### src/rtl/calc_pkg.sv
// Shared calculator definitions: key codes, keypad scan states and the 4x4 key map.
// Used by keypad_scan and by the calculator input controller.
package calc_pkg;

    localparam logic [3:0] KEY_0   = 4'h0;
    localparam logic [3:0] KEY_1   = 4'h1;
    localparam logic [3:0] KEY_2   = 4'h2;
    localparam logic [3:0] KEY_3   = 4'h3;
    localparam logic [3:0] KEY_4   = 4'h4;
    localparam logic [3:0] KEY_5   = 4'h5;
    localparam logic [3:0] KEY_6   = 4'h6;
    localparam logic [3:0] KEY_7   = 4'h7;
    localparam logic [3:0] KEY_8   = 4'h8;
    localparam logic [3:0] KEY_9   = 4'h9;
    localparam logic [3:0] KEY_ADD = 4'hA;
    localparam logic [3:0] KEY_SUB = 4'hB;
    localparam logic [3:0] KEY_MUL = 4'hC;
    localparam logic [3:0] KEY_DIV = 4'hD;
    localparam logic [3:0] KEY_EQ  = 4'hE;
    localparam logic [3:0] KEY_CLR = 4'hF;

    typedef enum logic [1:0] {
        ST_SCAN         = 2'd0,
        ST_DEBOUNCE     = 2'd1,
        ST_HELD         = 2'd2,
        ST_RELEASE_DONE = 2'd3
    } scan_state_t;

    // Physical key position (row, column) to calculator key code.
    function automatic logic [3:0] key_map(input logic [1:0] row, input logic [1:0] col);
        logic [3:0] code;
        code = KEY_0;
        case ({row, col})
            4'b00_00: code = KEY_1;
            4'b00_01: code = KEY_2;
            4'b00_10: code = KEY_3;
            4'b00_11: code = KEY_ADD;
            4'b01_00: code = KEY_4;
            4'b01_01: code = KEY_5;
            4'b01_10: code = KEY_6;
            4'b01_11: code = KEY_SUB;
            4'b10_00: code = KEY_7;
            4'b10_01: code = KEY_8;
            4'b10_10: code = KEY_9;
            4'b10_11: code = KEY_MUL;
            4'b11_00: code = KEY_CLR;
            4'b11_01: code = KEY_0;
            4'b11_10: code = KEY_EQ;
            default:  code = KEY_DIV;
        endcase
        return code;
    endfunction

    // True when exactly one active-low column is asserted.
    function automatic logic cols_valid(input logic [3:0] cs);
        logic [3:0] low;
        low = ~cs;
        return (low != 4'h0) && ((low & (low - 4'h1)) == 4'h0);
    endfunction

    // Index of the asserted column (meaningful only when cols_valid).
    function automatic logic [1:0] col_index(input logic [3:0] cs);
        logic [1:0] idx;
        idx = 2'd0;
        for (int i = 3; i >= 0; i--) begin
            if (!cs[i]) idx = 2'(i);
        end
        return idx;
    endfunction

    // One-hot active-low row drive pattern.
    function automatic logic [3:0] row_drive(input logic [1:0] row);
        logic [3:0] d;
        d      = 4'hF;
        d[row] = 1'b0;
        return d;
    endfunction

    // Equals and clear are one-shot keys; everything else may auto-repeat.
    function automatic logic key_repeats(input logic [3:0] code);
        return (code != KEY_EQ) && (code != KEY_CLR);
    endfunction

endpackage

### src/rtl/keypad_debounce.sv
// Generic stable-count checker: counts consecutive cycles where sample equals
// reference while enabled; o_done_c marks the sample that reaches the threshold.
module keypad_debounce #(
    parameter int unsigned W     = 4,
    parameter int unsigned CNT_W = 6
) (
    input  logic             CLK_1K,
    input  logic             RSTN,
    input  logic             i_en,
    input  logic [W-1:0]     i_sample,
    input  logic [W-1:0]     i_ref,
    input  logic [CNT_W-1:0] i_thresh,
    output logic             o_done_c
);

    logic [CNT_W-1:0] r_cnt;
    logic             w_match;

    assign w_match  = (i_sample == i_ref);
    assign o_done_c = i_en && w_match && (r_cnt >= (i_thresh - CNT_W'(1)));

    // Saturating run-length counter, cleared on mismatch or when disabled.
    always_ff @(posedge CLK_1K or negedge RSTN) begin
        if (!RSTN) begin
            r_cnt <= '0;
        end else if (!i_en || !w_match) begin
            r_cnt <= '0;
        end else if (r_cnt != '1) begin
            r_cnt <= r_cnt + CNT_W'(1);
        end
    end

endmodule

### src/rtl/keypad_scan.sv
// 4x4 matrix keypad scanner with press/release debounce.
// Emits one flag strobe per accepted press with key_value valid in the same cycle.
// Optional auto-repeat while a key is held: define KEY_REPEAT_EN.
module keypad_scan
    import calc_pkg::*;
#(
    parameter int unsigned SCAN_DWELL    = 4,
    parameter int unsigned DEBOUNCE      = 20,
    parameter int unsigned REPEAT_DELAY  = 500,
    parameter int unsigned REPEAT_PERIOD = 150
) (
    input  logic       CLK_1K,
    input  logic       RSTN,
    input  logic [3:0] col_n,
    output logic [3:0] row_n,
    output logic [3:0] key_value,
    output logic       flag,
    output logic       key_held
);

    localparam int unsigned MAX_A = (SCAN_DWELL > DEBOUNCE) ? SCAN_DWELL : DEBOUNCE;
    localparam int unsigned MAX_B = (REPEAT_DELAY > REPEAT_PERIOD) ? REPEAT_DELAY : REPEAT_PERIOD;
    localparam int unsigned MAX_P = (MAX_A > MAX_B) ? MAX_A : MAX_B;
    localparam int unsigned CNT_W = $clog2(MAX_P) + 1;

    localparam logic [CNT_W-1:0] DWELL_LAST = CNT_W'(SCAN_DWELL - 1);
    localparam logic [CNT_W-1:0] DB_THRESH  = CNT_W'(DEBOUNCE);
`ifdef KEY_REPEAT_EN
    // Reload leaves exactly REPEAT_PERIOD cycles to the next strobe (needs PERIOD <= DELAY).
    localparam logic [CNT_W-1:0] REP_LAST   = CNT_W'(REPEAT_DELAY - 1);
    localparam logic [CNT_W-1:0] REP_RELOAD = CNT_W'(REPEAT_DELAY - REPEAT_PERIOD);
`endif

    logic [3:0]       r_col_s1;
    logic [3:0]       r_col_s2;
    scan_state_t      r_state;
    logic [1:0]       r_row;
    logic [3:0]       r_row_n;
    logic [CNT_W-1:0] r_dwell;
    logic [3:0]       r_pat;
    logic [3:0]       r_key_value;
    logic             r_flag;
    logic             r_key_held;
    logic             r_armed;
    logic             r_dirty;
`ifdef KEY_REPEAT_EN
    logic [CNT_W-1:0] r_rep;
`endif

    logic [3:0] w_cs;
    logic       w_cs_valid;
    logic       w_cs_idle;
    logic       w_press_en;
    logic       w_press_done;
    logic       w_rel_en;
    logic       w_rel_done;

    assign w_cs       = r_col_s2;
    assign w_cs_valid = cols_valid(w_cs);
    assign w_cs_idle  = (w_cs == 4'hF);
    assign w_press_en = (r_state == ST_DEBOUNCE);
    assign w_rel_en   = (r_state == ST_HELD);

    assign row_n     = r_row_n;
    assign key_value = r_key_value;
    assign flag      = r_flag;
    assign key_held  = r_key_held;

    // Two-flop synchronizer for the asynchronous column inputs (idle = pulled high).
    always_ff @(posedge CLK_1K or negedge RSTN) begin
        if (!RSTN) begin
            r_col_s1 <= 4'hF;
            r_col_s2 <= 4'hF;
        end else begin
            r_col_s1 <= col_n;
            r_col_s2 <= r_col_s1;
        end
    end

    keypad_debounce #(.W(4), .CNT_W(CNT_W)) u_press (
        .CLK_1K   (CLK_1K),
        .RSTN     (RSTN),
        .i_en     (w_press_en),
        .i_sample (w_cs),
        .i_ref    (r_pat),
        .i_thresh (DB_THRESH),
        .o_done_c (w_press_done)
    );

    keypad_debounce #(.W(4), .CNT_W(CNT_W)) u_release (
        .CLK_1K   (CLK_1K),
        .RSTN     (RSTN),
        .i_en     (w_rel_en),
        .i_sample (w_cs),
        .i_ref    (4'hF),
        .i_thresh (DB_THRESH),
        .o_done_c (w_rel_done)
    );

    // Scan / debounce / held / release FSM. After a release the scanner is disarmed
    // until one full sweep sees no key, so a key left down from before is never accepted.
    always_ff @(posedge CLK_1K or negedge RSTN) begin
        if (!RSTN) begin
            r_state     <= ST_SCAN;
            r_row       <= 2'd0;
            r_row_n     <= 4'b1110;
            r_dwell     <= '0;
            r_pat       <= 4'hF;
            r_key_value <= 4'h0;
            r_flag      <= 1'b0;
            r_key_held  <= 1'b0;
            r_armed     <= 1'b1;
            r_dirty     <= 1'b0;
`ifdef KEY_REPEAT_EN
            r_rep       <= '0;
`endif
        end else begin
            r_flag <= 1'b0;
            case (r_state)
                ST_SCAN: begin
                    if (r_dwell == DWELL_LAST) begin
                        r_dwell <= '0;
                        if (w_cs_valid && r_armed) begin
                            r_pat   <= w_cs;
                            r_state <= ST_DEBOUNCE;
                        end else begin
                            r_row   <= r_row + 2'd1;
                            r_row_n <= row_drive(r_row + 2'd1);
                            if (r_row == 2'd3) begin
                                r_armed <= r_armed | (!r_dirty && w_cs_idle);
                                r_dirty <= 1'b0;
                            end else begin
                                r_dirty <= r_dirty | !w_cs_idle;
                            end
                        end
                    end else begin
                        r_dwell <= r_dwell + CNT_W'(1);
                    end
                end
                ST_DEBOUNCE: begin
                    if (w_cs != r_pat) begin
                        r_state <= ST_SCAN;
                        r_row   <= r_row + 2'd1;
                        r_row_n <= row_drive(r_row + 2'd1);
                        r_dwell <= '0;
                    end else if (w_press_done) begin
                        r_key_value <= key_map(r_row, col_index(r_pat));
                        r_flag      <= 1'b1;
                        r_key_held  <= 1'b1;
                        r_state     <= ST_HELD;
`ifdef KEY_REPEAT_EN
                        r_rep       <= '0;
`endif
                    end
                end
                ST_HELD: begin
                    if (w_rel_done) begin
                        r_key_held <= 1'b0;
                        r_state    <= ST_RELEASE_DONE;
                    end
`ifdef KEY_REPEAT_EN
                    else if (!w_cs_idle && key_repeats(r_key_value)) begin
                        if (r_rep == REP_LAST) begin
                            r_flag <= 1'b1;
                            r_rep  <= REP_RELOAD;
                        end else begin
                            r_rep <= r_rep + CNT_W'(1);
                        end
                    end
`endif
                end
                ST_RELEASE_DONE: begin
                    r_state <= ST_SCAN;
                    r_row   <= 2'd0;
                    r_row_n <= 4'b1110;
                    r_dwell <= '0;
                    r_armed <= 1'b0;
                    r_dirty <= 1'b0;
                end
                default: begin
                    r_state <= ST_SCAN;
                end
            endcase
        end
    end

endmodule

### config.mk
export PLATFORM = asap7
export DESIGN_NAME = keypad_scan
export DESIGN_NICKNAME = d
export VERILOG_FILES = /design/src/rtl/calc_pkg.sv /design/src/rtl/keypad_debounce.sv /design/src/rtl/keypad_scan.sv
export SDC_FILE = /design/constraint.sdc
export NUM_CORES = 1
export LEC_CHECK = 0
export ABC_AREA = 1
export BUFFER_PORTS_ARGS = -buffer_cell BUFx3_ASAP7_75t_R
export CORE_UTILIZATION = 33
export CORNER = TC
export CTS_CLUSTER_DIAMETER = 25
export DETAILED_ROUTE_END_ITERATION = 8
export HOLD_SLACK_MARGIN = 5.0
export PLACE_DENSITY = 0.58
export SYNTH_ARGS = -nofsm -noshare
export SYNTH_HDL_FRONTEND = slang
export SYNTH_SLANG_ARGS = --single-unit
### constraint.sdc
# times in ps, capacitances in fF
create_clock -name CLK_1K -period 280 [get_ports CLK_1K]
set_input_delay 28 -clock CLK_1K [delete_from_list [all_inputs] [get_ports CLK_1K]]
set_output_delay 28 -clock CLK_1K [all_outputs]
set_load 0.5 [all_outputs]
==> flow_summary.rst, run 1 <==
.. list-table::
   :header-rows: 1

   * - Metric
     - Value
   * - Worst hold path class
     - input pin to flop
   * - Number of storage elements in the synthesis netlist
     - 58
   * - Number of hold violations in the final report
     - 0
   * - HPWL after detailed placement
     - 573 µm
   * - Synth warnings
     - 1
   * - Fraction of layout cells with a size suffix above 1
     - 26.8%
   * - Chain of cells forming the critical path
     - NOR2x2 > NAND2x2 > NAND2x1 > NOR2x2 > OAI21x1 > BUFx6f > AO21x1 > NAND2x1
   * - Maximum ir drop on the vdd rail
     - 1.90 mV
   * - CTS sink cnt
     - 58
   * - Maximum number of pins on one net before global-route repair
     - 23
   * - Share of the yosys chip area belonging to registers
     - 43.8%
   * - Pre-Repair DR Iteration Count
     - 3
   * - Kind of end point of the critical path
     - flop
   * - Top_reg_cell synth
     - DFFASRHQNx1
   * - Leading post-synthesis cells by cell area
     - DFFASRHQNx1 (44%), NAND2x1 (6.6%), AOI21x1 (5.3%)
   * - Ratio of final minimum period to clock period
     - 95.5%
   * - Cell count after synthesis
     - 350
   * - CTS buffer count
     - 9
   * - Wire length on M4
     - 50 µm
   * - Initial core utilization
     - 33.7%
   * - Synthesis-to-layout area growth
     - 20.3%
   * - Number of cells on the worst reg-to-reg path
     - 8
   * - Pwr per Cell Area
     - 6960 nW/µm²
   * - Pin slew with the least headroom to its limit
     - 95.9 ps
   * - Result of the run
     - complete, no violations
   * - Worst slack at placement
     - 16.2 ps
   * - Area share of the largest cell type after synthesis
     - 43.8%
   * - Cell area after synthesis
     - 50.2 µm²
   * - Antenna diode instance count
     - 0
   * - Average detailed-routed wire length per instance
     - 1.42 µm
   * - Cell with the largest stage delay on the worst path
     - DFFASRHQNx1
   * - Detailed-route vias per instance
     - 5.71
   * - Critical path destination
     - row_n[0]$_DFFE_PN0P_
   * - Critical path peak fanout
     - 12
   * - Wire length of the first global-routing pass
     - 1.34 mm
   * - Clock skew
     - 3.66 ps
   * - Crit path kind
     - flop to flop
   * - Core region area
     - 149 µm²
   * - Mean cell area of the mapped netlist
     - 0.143 µm²
   * - Total number of nets in the final design
     - 464
   * - Overflow left after global routing
     - 0
   * - Data arrival, critical path
     - 312 ps
   * - Data required time of the worst path
     - 324 ps
   * - Critical Path Stages
     - 8
   * - Reg-to-reg slack, setup
     - 13 ps
   * - Final setup violation count
     - 0
   * - Worst flop-to-flop path startpoint
     - r_col_s2[1]$_DFF_PN1_
   * - Die Y
     - 14.3 µm
   * - Critical path launch point type
     - flop
   * - Setup bufs post-CTS
     - 0
   * - Row cnt
     - 45
   * - IO buf count
     - 15
   * - Crit path from
     - r_col_s2[1]$_DFF_PN1_
   * - Unrepaired setup endpoints after global routing
     - false
   * - Library cells used by synthesis
     - 34
   * - Insertion delay to the later sink of the worst-skew pair
     - 63 ps
   * - Reg2reg end
     - row_n[0]$_DFFE_PN0P_
   * - CTS clock-pin slew for the worst setup and hold paths
     - 21 ps
   * - Detailed-routing wirelength on M2
     - 333 µm
   * - Min setup slack post-route
     - 12.6 ps
   * - Iteration-0 DRC count of the detailed router
     - 66
   * - Post-route ant nets
     - 0
   * - Post-route DRC violation count
     - 0
   * - Layout Cell Area excl Fill
     - 60.4 µm²
   * - Crit-path leading delay family
     - simple AND/OR/NAND/NOR gates
   * - Root Buffer Master
     - BUFx4
   * - Min Tclk post-route
     - 267 ps
   * - Sum of M3 wire segment lengths after detailed routing
     - 380 µm
   * - Min-delay src
     - col_n[3]
   * - Most common cell in the netlist
     - DFFASRHQNx1
   * - Top Ports
     - 16
   * - Clock tree buffer depth
     - 2
   * - Post-cts repair resize count
     - 0
   * - Number of pins with negative max-slew slack in the final report
     - 0
   * - Die footprint
     - 205 µm²
   * - Vias in the first global route
     - 2,990
   * - Fraction of synthesis flops using an asynchronous set or reset pin
     - 100%
   * - Post-route worst hold slack
     - 13.4 ps
   * - Wirelength, routed
     - 783 µm
   * - Global router's overall resource usage
     - 5.06%
   * - Routability congestion estimate from global placement
     - 0.535
   * - Number of buffers and inverters on the critical path
     - 1
   * - F_max
     - 3740 MHz
   * - Leakage
     - 47.7 nW
   * - Routed vias
     - 3,155
   * - Die W
     - 14.3 µm
   * - Clock tree from TritonCTS
     - built
   * - Placement Cell Area
     - 57.5 µm²
   * - Leading area contributor after synthesis
     - DFFASRHQNx1
   * - Post-synth top cells
     - DFFASRHQNx1 (58), INVx1 (57), NAND2x1 (38), NOR2x1 (28), AOI21x1 (23)
   * - Max-cap viol count
     - 0
   * - H-Tree Level Count
     - 3
   * - Highest cell delay on the worst timing path
     - 81 ps
   * - Total Neg Setup Slack
     - 0 ps
   * - Max-slew headroom at the worst pin
     - 70.0%
worst register-to-register path, stage by stage (launching register included):
cell         delay (ps)
DFFASRHQNx1          81
NOR2x2               26
NAND2x2              25
NAND2x1              18
NOR2x2               19
OAI21x1              14
BUFx6f               28
AO21x1               28
NAND2x1              11
layer usage:
metal / share of wire (%) / GRT usage [%]
M2: 43 / 11.5
M3: 49 / 9.61
M4: 6.4 / 1.56
M5: 2.6 / 2.14
M6: 0 / 0
M7: 0 / 0
power by group:
group | total, mW | internal [mW] | switching, mW | leakage (nW)
clock network | 0.193 | 0.0928 | 0.0999 | 2.13
logic | 0.0609 | 0.0266 | 0.0343 | 36.8
registers | 0.166 | 0.159 | 0.00681 | 8.76
total | 0.420 | 0.279 | 0.141 | 47.7
cell families (layout without fill, tap and decap cells):
group / Yosys count / after routing / synth area share, %
buf+inv: 67 / 123 / 6.65
compound gates: 82 / 82 / 18.0
xor+xnor: 15 / 15 / 4.82
other cells: 1 / 58 / 0.0872
flops: 58 / 58 / 43.8
simple gates: 127 / 127 / 26.6
cell type report:
class                      instances  area (µm²)
tie                               58        2.54
sequential                        58        22.0
clock buffer                      11        1.30
timing repair buffer              47        3.99
multi-input combinational        224        24.8
clock inverter                     5       0.437
inverter                          60        2.68
tap                               90        2.62
fill                             772        88.6
layout by cell type (no fill, tap or decap), types with 2 or more instances in the layout:
master,n
INVx2,2
INVx3,2
AO22x1,2
NAND2x1,38
NAND2x2,4
AND2x4,2
NOR3x1,4
AND3x1,11
AND2x2,12
OAI22x1,2
BUFx2,16
INVx1,57
NOR2x1,28
BUFx3,29
NOR2x2,9
BUFx4,9
XNOR2x2,5
OR3x1,5
XOR2x2,9
BUFx6f,2
TIEHIx1,58
OAI21x1,20
OA21x2,13
INVx4,3
NAND3x1,10
DFFASRHQNx1,58
AO21x1,20
AOI21x1,23
flip-flops by register name, indices dropped and copies added, names as in the netlist:
register	flops
key_held	1
r_col_s2	4
row_n	4
r_dirty	1
r_dwell	10
r_row	2
key_value	4
r_pat	4
r_state	2
r_armed	1
u_press.r_cnt	10
r_col_s1	4
flag	1
u_release.r_cnt	10
worst min path at each step:
| stage | depth (start not counted) | end | slack (ps) |
|---|---|---|---|
| after CTS | 3 | row_n[3]$_DFFE_PN1P_ | 6 |
| after global routing | 4 | r_col_s1[3]$_DFF_PN1_ | 8 |
| after detailed placement | 1 | r_col_s1[2]$_DFF_PN1_ | 32 |
| final | 4 | r_col_s1[3]$_DFF_PN1_ | 13 |
| after global placement | 1 | r_col_s1[1]$_DFF_PN1_ | 32 |
| after floorplan | 0 | r_armed$_DFFE_PN1P_ | 1 |
per-stage QoR:
stage                     instances  utilization (%)  power (mW)
after floorplan                 407                -       0.213
after global placement          521             38.6       0.228
after detailed placement        521             38.6       0.228
after CTS                       552             40.5       0.425
after global routing            553             40.5       0.440
final                           553             40.5       0.420
timing repair:
item	4_1_cts	5_1_grt
endpoints found under the setup margin	0	0
hold buffers	15	1
endpoints found under the hold margin	40	1
Power figures use the tool's default switching activity.
==> inputs of run 2 (changes only) <==
--- a/config.mk
+++ b/config.mk
@@ -6,13 +6,13 @@
 export NUM_CORES = 1
 export LEC_CHECK = 0
 export ABC_AREA = 1
-export BUFFER_PORTS_ARGS = -buffer_cell BUFx3_ASAP7_75t_R
 export CORE_UTILIZATION = 33
 export CORNER = TC
 export CTS_CLUSTER_DIAMETER = 25
 export DETAILED_ROUTE_END_ITERATION = 8
+export DONT_BUFFER_PORTS = 1
 export HOLD_SLACK_MARGIN = 5.0
-export PLACE_DENSITY = 0.58
+export PLACE_DENSITY = 0.57
 export SYNTH_ARGS = -nofsm -noshare
 export SYNTH_HDL_FRONTEND = slang
 export SYNTH_SLANG_ARGS = --single-unit
==> run 2 against run 1 <==
Effect of this change: non-clock buffer count down 11; clock skew up 0.83 ps; die area unchanged; sequential share of layout area up 0.63 points; cell count down 2.0%; combinational power down 7.1%; via count down 2.7%; sequential power about the same; clock-buffer cell count down 1; global-route usage up 0.17 points; worst setup slack worse by 1.8 ps; critical path type unchanged; largest cell class unchanged.
==> flow_summary.rst, run 2 (same netlist as run 1, synthesis figures left out) <==
.. list-table::
   :header-rows: 1

   * - Metric
     - Value
   * - Overflow left after global routing
     - 0
   * - CTS sink cnt
     - 58
   * - Ratio of final minimum period to clock period
     - 96.1%
   * - Maximum number of pins on one net before global-route repair
     - 48
   * - Crit path top cell by count
     - NOR2x2
   * - Worst hold path class
     - input pin to async pin
   * - Data required time of the worst path
     - 324 ps
   * - Die footprint
     - 205 µm²
   * - HPWL after detailed placement
     - 565 µm
   * - CTS buffer count
     - 9
   * - Global router's overall resource usage
     - 5.23%
   * - Average detailed-routed wire length per instance
     - 1.48 µm
   * - Critical Path Stages
     - 6
   * - Number of pins with negative max-slew slack in the final report
     - 0
   * - Crit-path leading delay family
     - simple AND/OR/NAND/NOR gates
   * - Internal power of the cells
     - 262 µW
   * - Combinational group share of total power
     - 14.0%
   * - Fraction of layout cells with a size suffix above 1
     - 25.0%
   * - Final setup violation count
     - 0
   * - Clock tree from TritonCTS
     - built
   * - Pwr per Cell Area
     - 6790 nW/µm²
   * - Top Ports
     - 16
   * - Core region area
     - 149 µm²
   * - Critical path launch point type
     - flop
   * - F_max
     - 3720 MHz
   * - Worst slack at placement
     - 15.5 ps
   * - Maximum ir drop on the vdd rail
     - 2.21 mV
   * - Vias in the first global route
     - 3,001
   * - Critical path peak fanout
     - 8
   * - Sum of M3 wire segment lengths after detailed routing
     - 397 µm
   * - Post-route ant nets
     - 0
   * - Number of buffers and inverters on the critical path
     - 0
   * - Part of the total power dissipated in the clock network
     - 44.7%
   * - Crit path kind
     - flop to flop
   * - H-Tree Level Count
     - 3
   * - CTS clock-pin slew for the worst setup and hold paths
     - 22 ps
   * - Result of the run
     - complete, no violations
   * - Root Buffer Master
     - BUFx4
   * - Pre-Repair DR Iteration Count
     - 2
   * - Initial core utilization
     - 33.7%
   * - Switching power of the nets
     - 142 µW
   * - Row cnt
     - 45
   * - Leakage
     - 45.7 nW
   * - Chain of cells forming the critical path
     - NAND2x1 > NOR2x2 > AND2x4 > NAND3x2 > AOI21x1 > NOR2x2
   * - Wire length on M4
     - 50 µm
   * - Die W
     - 14.3 µm
   * - Cell with the largest stage delay on the worst path
     - DFFASRHQNx1
   * - Min setup slack post-route
     - 10.9 ps
   * - Synthesis-to-layout area growth
     - 18.3%
   * - Iteration-0 DRC count of the detailed router
     - 23
   * - Wirelength, routed
     - 801 µm
   * - Fill cells
     - 735
   * - Commonest cells after routing, fill and taps aside
     - DFFASRHQNx1 (58), TIEHIx1 (58), INVx1 (57), NAND2x1 (38), NOR2x1 (28)
   * - Kind of end point of the critical path
     - flop
   * - Detailed-route vias per instance
     - 5.67
   * - Total number of nets in the final design
     - 453
   * - Pin slew with the least headroom to its limit
     - 225 ps
   * - Max-cap viol count
     - 0
   * - Insertion delay to the later sink of the worst-skew pair
     - 63 ps
   * - Data arrival, critical path
     - 314 ps
   * - IO buf count
     - 0
   * - Register share of total power
     - 41.3%
   * - Wire length of the first global-routing pass
     - 1.38 mm
   * - Top routing layer used
     - M5
   * - Clock skew
     - 4.48 ps
   * - Min Tclk post-route
     - 269 ps
   * - Number of hold violations in the final report
     - 0
   * - Number of cells on the worst reg-to-reg path
     - 6
   * - Detailed-routing wirelength on M2
     - 339 µm
   * - Routability congestion estimate from global placement
     - 0.533
   * - Die Y
     - 14.3 µm
   * - Clock tree buffer depth
     - 2
   * - Max-slew headroom at the worst pin
     - 29.7%
   * - Routed vias
     - 3,071
   * - Highest cell delay on the worst timing path
     - 85 ps
   * - Total Neg Setup Slack
     - 0 ps
   * - Antenna diode instance count
     - 0
   * - Unrepaired setup endpoints after global routing
     - false
   * - Proportion of total power due to net switching
     - 35.1%
   * - Post-route DRC violation count
     - 0
   * - Top flop regs
     - r_dwell: 10 flops, u_press.r_cnt: 10 flops, u_release.r_cnt: 10 flops
==> run 2: cell count changes in the layout (fill, tap and decap cells not counted) <==
cell,change
BUFx3,-17
BUFx2,+4
BUFx10,-1
BUFx6f,+1
BUFx8,+1
INVx3,+1
INVx4,+1
INVx5,-1
==> run 2: layer usage <==
layer,vias to the layer above,GRT usage [%]
M2,1738,11.7
M5,0,1.57
M4,14,2.26
M1,1241,-
M7,-,0
M3,78,10.1
M6,0,0
==> run 2: path summary, 6_finish.rpt <==
path	start	to	slack, ps
max	r_state[0]$_DFFE_PN0P_	u_release.r_cnt[4]$_DFFE_PN0P_	11
min reg2reg	r_col_s1[1]$_DFF_PN1_	r_col_s2[1]$_DFF_PN1_	45
max in group asynchronous	RSTN	r_pat[2]$_DFFE_PN1P_	97
max reg2reg	r_state[0]$_DFFE_PN0P_	u_release.r_cnt[4]$_DFFE_PN0P_	11
min in group CLK_1K	col_n[0]	r_col_s1[0]$_DFF_PN1_	16
min	RSTN	r_pat[1]$_DFFE_PN1P_	13
==> run 2: cell type report <==
class / count / area [µm²] / share of cell area, %
repair buffers: 36 / 3.12 / 5.26
multi-input cells: 224 / 24.8 / 41.8
tie cells: 58 / 2.54 / 4.27
inverters: 60 / 2.68 / 4.52
well taps: 90 / 2.62 / 4.42
flip-flops and latches: 58 / 22.0 / 37.0
clock inverters: 6 / 0.496 / 0.835
clock buffers: 10 / 1.09 / 1.84
==> run 2: worst reg2reg max path, stage delays in order (launching register included) <==
cell and delay, ps:
DFFASRHQNx1 85, NAND2x1 44, NOR2x2 27, AND2x4 27, NAND3x2 34, AOI21x1 22, NOR2x2 12
==> run 2: repair_timing <==
item,in CTS,in global routing
hold endpoints to repair,62,0
setup buffers,0,0
hold buffers,21,0
==> run 2: stage by stage <==
| step | std cells | util, % | cell area (µm²) | power, mW | hold WS [ps] |
|---|---|---|---|---|---|
| final | 542 | 39.9 | 59.4 | 0.403 | 13.3 |
| after detailed placement | 505 | 37.7 | 56.1 | 0.217 | 7.02 |
| after global routing | 542 | 39.9 | 59.4 | 0.421 | 10.3 |
| after CTS | 542 | 39.9 | 59.4 | 0.409 | 9.92 |
| after floorplan | 407 | - | 52.7 | 0.213 | 1.33 |
| after global placement | 505 | 37.7 | 56.1 | 0.217 | 7.90 |
==> run 2: power groups by stage <==
stage	registers, mW	logic [mW]	clock network, mW
2_1_floorplan	0.170	0.0426	0
3_3_place_gp	0.171	0.0461	0
3_5_place_dp	0.171	0.0461	0
4_1_cts	0.166	0.0571	0.186
5_1_grt	0.167	0.0607	0.193
6_report	0.166	0.0566	0.180
==> inputs of run 3 (changes only) <==
--- a/config.mk
+++ b/config.mk
@@ -6,13 +6,13 @@
 export NUM_CORES = 1
 export LEC_CHECK = 0
 export ABC_AREA = 1
-export CORE_UTILIZATION = 33
+export CORE_UTILIZATION = 48
 export CORNER = TC
 export CTS_CLUSTER_DIAMETER = 25
 export DETAILED_ROUTE_END_ITERATION = 8
 export DONT_BUFFER_PORTS = 1
 export HOLD_SLACK_MARGIN = 5.0
-export PLACE_DENSITY = 0.57
+export PLACE_DENSITY = 0.73
 export SYNTH_ARGS = -nofsm -noshare
 export SYNTH_HDL_FRONTEND = slang
 export SYNTH_SLANG_ARGS = --single-unit
==> run 3 against run 2 <==
Effect of this change: sequential share of layout area down 0.19 points; worst hold slack worse by 2.2 ps; sequential power about the same; via count up 2.4%; register-to-register slack about the same; combinational power about the same; non-clock buffer count up 5; clock-buffer cell count up 5; critical endpoint unchanged; largest cell class unchanged.
==> flow_summary.rst, run 3 (same netlist as run 1, synthesis figures left out) <==
.. list-table::
   :header-rows: 1

   * - Metric
     - Value
   * - Iteration-0 DRC count of the detailed router
     - 102
   * - Post-route ant nets
     - 0
   * - Overflow left after global routing
     - 0
   * - Pwr per Cell Area
     - 7000 nW/µm²
   * - Core region area
     - 101 µm²
   * - Post-layout utilization of the core
     - 58.8%
   * - Initial core utilization
     - 49.5%
   * - Layout Cell Area excl Fill
     - 59.7 µm²
   * - Die footprint
     - 149 µm²
   * - Min Tclk post-route
     - 269 ps
   * - Worst hold path class
     - input pin to async pin
   * - Clock tree from TritonCTS
     - built
   * - Die W
     - 12.2 µm
   * - Global router's overall resource usage
     - 7.07%
   * - Final total power
     - 418 µW
   * - Crit path top cell by count
     - NOR2x2
   * - Number of hold violations in the final report
     - 0
   * - Ratio of final minimum period to clock period
     - 96.0%
   * - Top Ports
     - 16
   * - CTS clock-pin slew for the worst setup and hold paths
     - 29 ps
   * - Data arrival, critical path
     - 312 ps
   * - Row cnt
     - 37
   * - Critical path peak fanout
     - 8
   * - Number of buffers and inverters on the critical path
     - 0
   * - Vias in the first global route
     - 3,083
   * - Highest cell delay on the worst timing path
     - 87 ps
   * - F_max
     - 3720 MHz
   * - Pre-Repair DR Iteration Count
     - 4
   * - Leakage
     - 47.3 nW
   * - Detailed-route vias per instance
     - 5.92
   * - Routed vias
     - 3,146
   * - Clock tree buffer depth
     - 2
   * - Unrepaired setup endpoints after global routing
     - false
   * - Number of pins with negative max-slew slack in the final report
     - 0
   * - Maximum ir drop on the vdd rail
     - 2.76 mV
   * - H-Tree Level Count
     - 3
   * - Data required time of the worst path
     - 323 ps
   * - Wirelength, routed
     - 787 µm
   * - Fill cells
     - 535
   * - Pin slew with the least headroom to its limit
     - 83.6 ps
   * - Crit-path leading delay family
     - simple AND/OR/NAND/NOR gates
   * - Routability congestion estimate from global placement
     - 0.541
   * - Antenna diode instance count
     - 0
   * - Synthesis-to-layout area growth
     - 18.9%
   * - Total Neg Setup Slack
     - 0 ps
   * - HPWL after detailed placement
     - 573 µm
   * - CTS sink cnt
     - 58
   * - Critical path launch point type
     - flop
   * - CTS buffer count
     - 9
   * - Die Y
     - 12.2 µm
   * - Top flop regs
     - r_dwell: 10 flops, u_press.r_cnt: 10 flops, u_release.r_cnt: 10 flops
   * - Wire length of the first global-routing pass
     - 1.38 mm
   * - Result of the run
     - complete, no violations
   * - Cell with the largest stage delay on the worst path
     - DFFASRHQNx1
   * - Maximum number of pins on one net before global-route repair
     - 59
   * - Post-route DRC violation count
     - 0
   * - IO buf count
     - 0
   * - Average detailed-routed wire length per instance
     - 1.48 µm
   * - Final setup violation count
     - 0
   * - Insertion delay to the later sink of the worst-skew pair
     - 62 ps
   * - Max-slew headroom at the worst pin
     - 73.9%
   * - Placement Cell Area
     - 55.9 µm²
   * - Crit path kind
     - flop to flop
   * - Root Buffer Master
     - BUFx2
   * - Chain of cells forming the critical path
     - NAND2x1 > NOR2x2 > AND2x4 > NAND3x2 > AOI21x1 > NOR2x2
   * - Total number of nets in the final design
     - 459
   * - Max-cap viol count
     - 0
   * - Kind of end point of the critical path
     - flop
   * - Clock skew
     - 5.66 ps
   * - Fraction of layout cells with a size suffix above 1
     - 25.6%
   * - Commonest cells after routing, fill and taps aside
     - DFFASRHQNx1 (58), TIEHIx1 (58), INVx1 (57), NAND2x1 (38), NOR2x1 (29)
[run 3: cell count changes in the layout (fill, tap and decap cells not counted), sizes merged]
cell / delta
BUF: +10
NOR2: +1
INV: -6
[run 3: final timing paths]
kind	start	to	slack (ps)	cells past startpoint
max	r_state[0]$_DFFE_PN0P_	u_release.r_cnt[4]$_DFFE_PN0P_	11	6
min	RSTN	r_dwell[9]$_DFFE_PN0P_	11	3
max reg2reg	r_state[0]$_DFFE_PN0P_	u_release.r_cnt[4]$_DFFE_PN0P_	11	6
min reg2reg	r_col_s1[3]$_DFF_PN1_	r_col_s2[3]$_DFF_PN1_	43	1
max in group asynchronous	RSTN	row_n[1]$_DFFE_PN1P_	213	3
min in group CLK_1K	col_n[2]	r_col_s1[2]$_DFF_PN1_	15	4
[run 3: timing repair]
action,in CTS,in global routing
endpoints found under the hold margin,62,0
hold buffers,19,0
setup buffers,0,4
endpoints found under the setup margin,0,1
[run 3: worst register-to-register path, delay by kind of cell, from the launching register on]
family | cells | stage delay [ps]
and+or+nand+nor | 5 | 141
DFF | 1 | 87
AOI/OAI and AO/OA | 1 | 23
[run 3: stage by stage]
| step | setup slack, ps | std cells | hold WS, ps |
|---|---|---|---|
| floorplan | 25.5 | 407 | 1.33 |
| global placement | 10.8 | 492 | 7.88 |
| detailed placement | 7.90 | 492 | 8.21 |
| CTS | 7.48 | 526 | 8.80 |
| global route | 1.08 | 531 | 5.60 |
| finish | 11.3 | 531 | 11.0 |
[run 3: power by group]
part / internal [mW] / switching, mW
sequential: 0.159 / 0.00706
clock: 0.109 / 0.0857
combinational: 0.0233 / 0.0334
total: 0.291 / 0.126
[run 3: area by class of cell]
| cell class | count | area (µm²) | area share, % |
|---|---|---|---|
| tap | 74 | 2.16 | 3.62 |
| timing repair buffer | 41 | 3.63 | 6.09 |
| clock buffer | 15 | 1.76 | 2.96 |
| sequential | 58 | 22.0 | 36.9 |
| tie | 58 | 2.54 | 4.25 |
| multi-input combinational | 225 | 24.9 | 41.7 |
| inverter | 60 | 2.68 | 4.50 |
[run 3: layer usage]
metal / wire length [µm] / global-route usage [%]
M2: 289 / 15.7
M3: 419 / 14.4
M4: 63 / 2.25
M5: 15 / 2.16
M6: 0 / 0
M7: 0 / 0
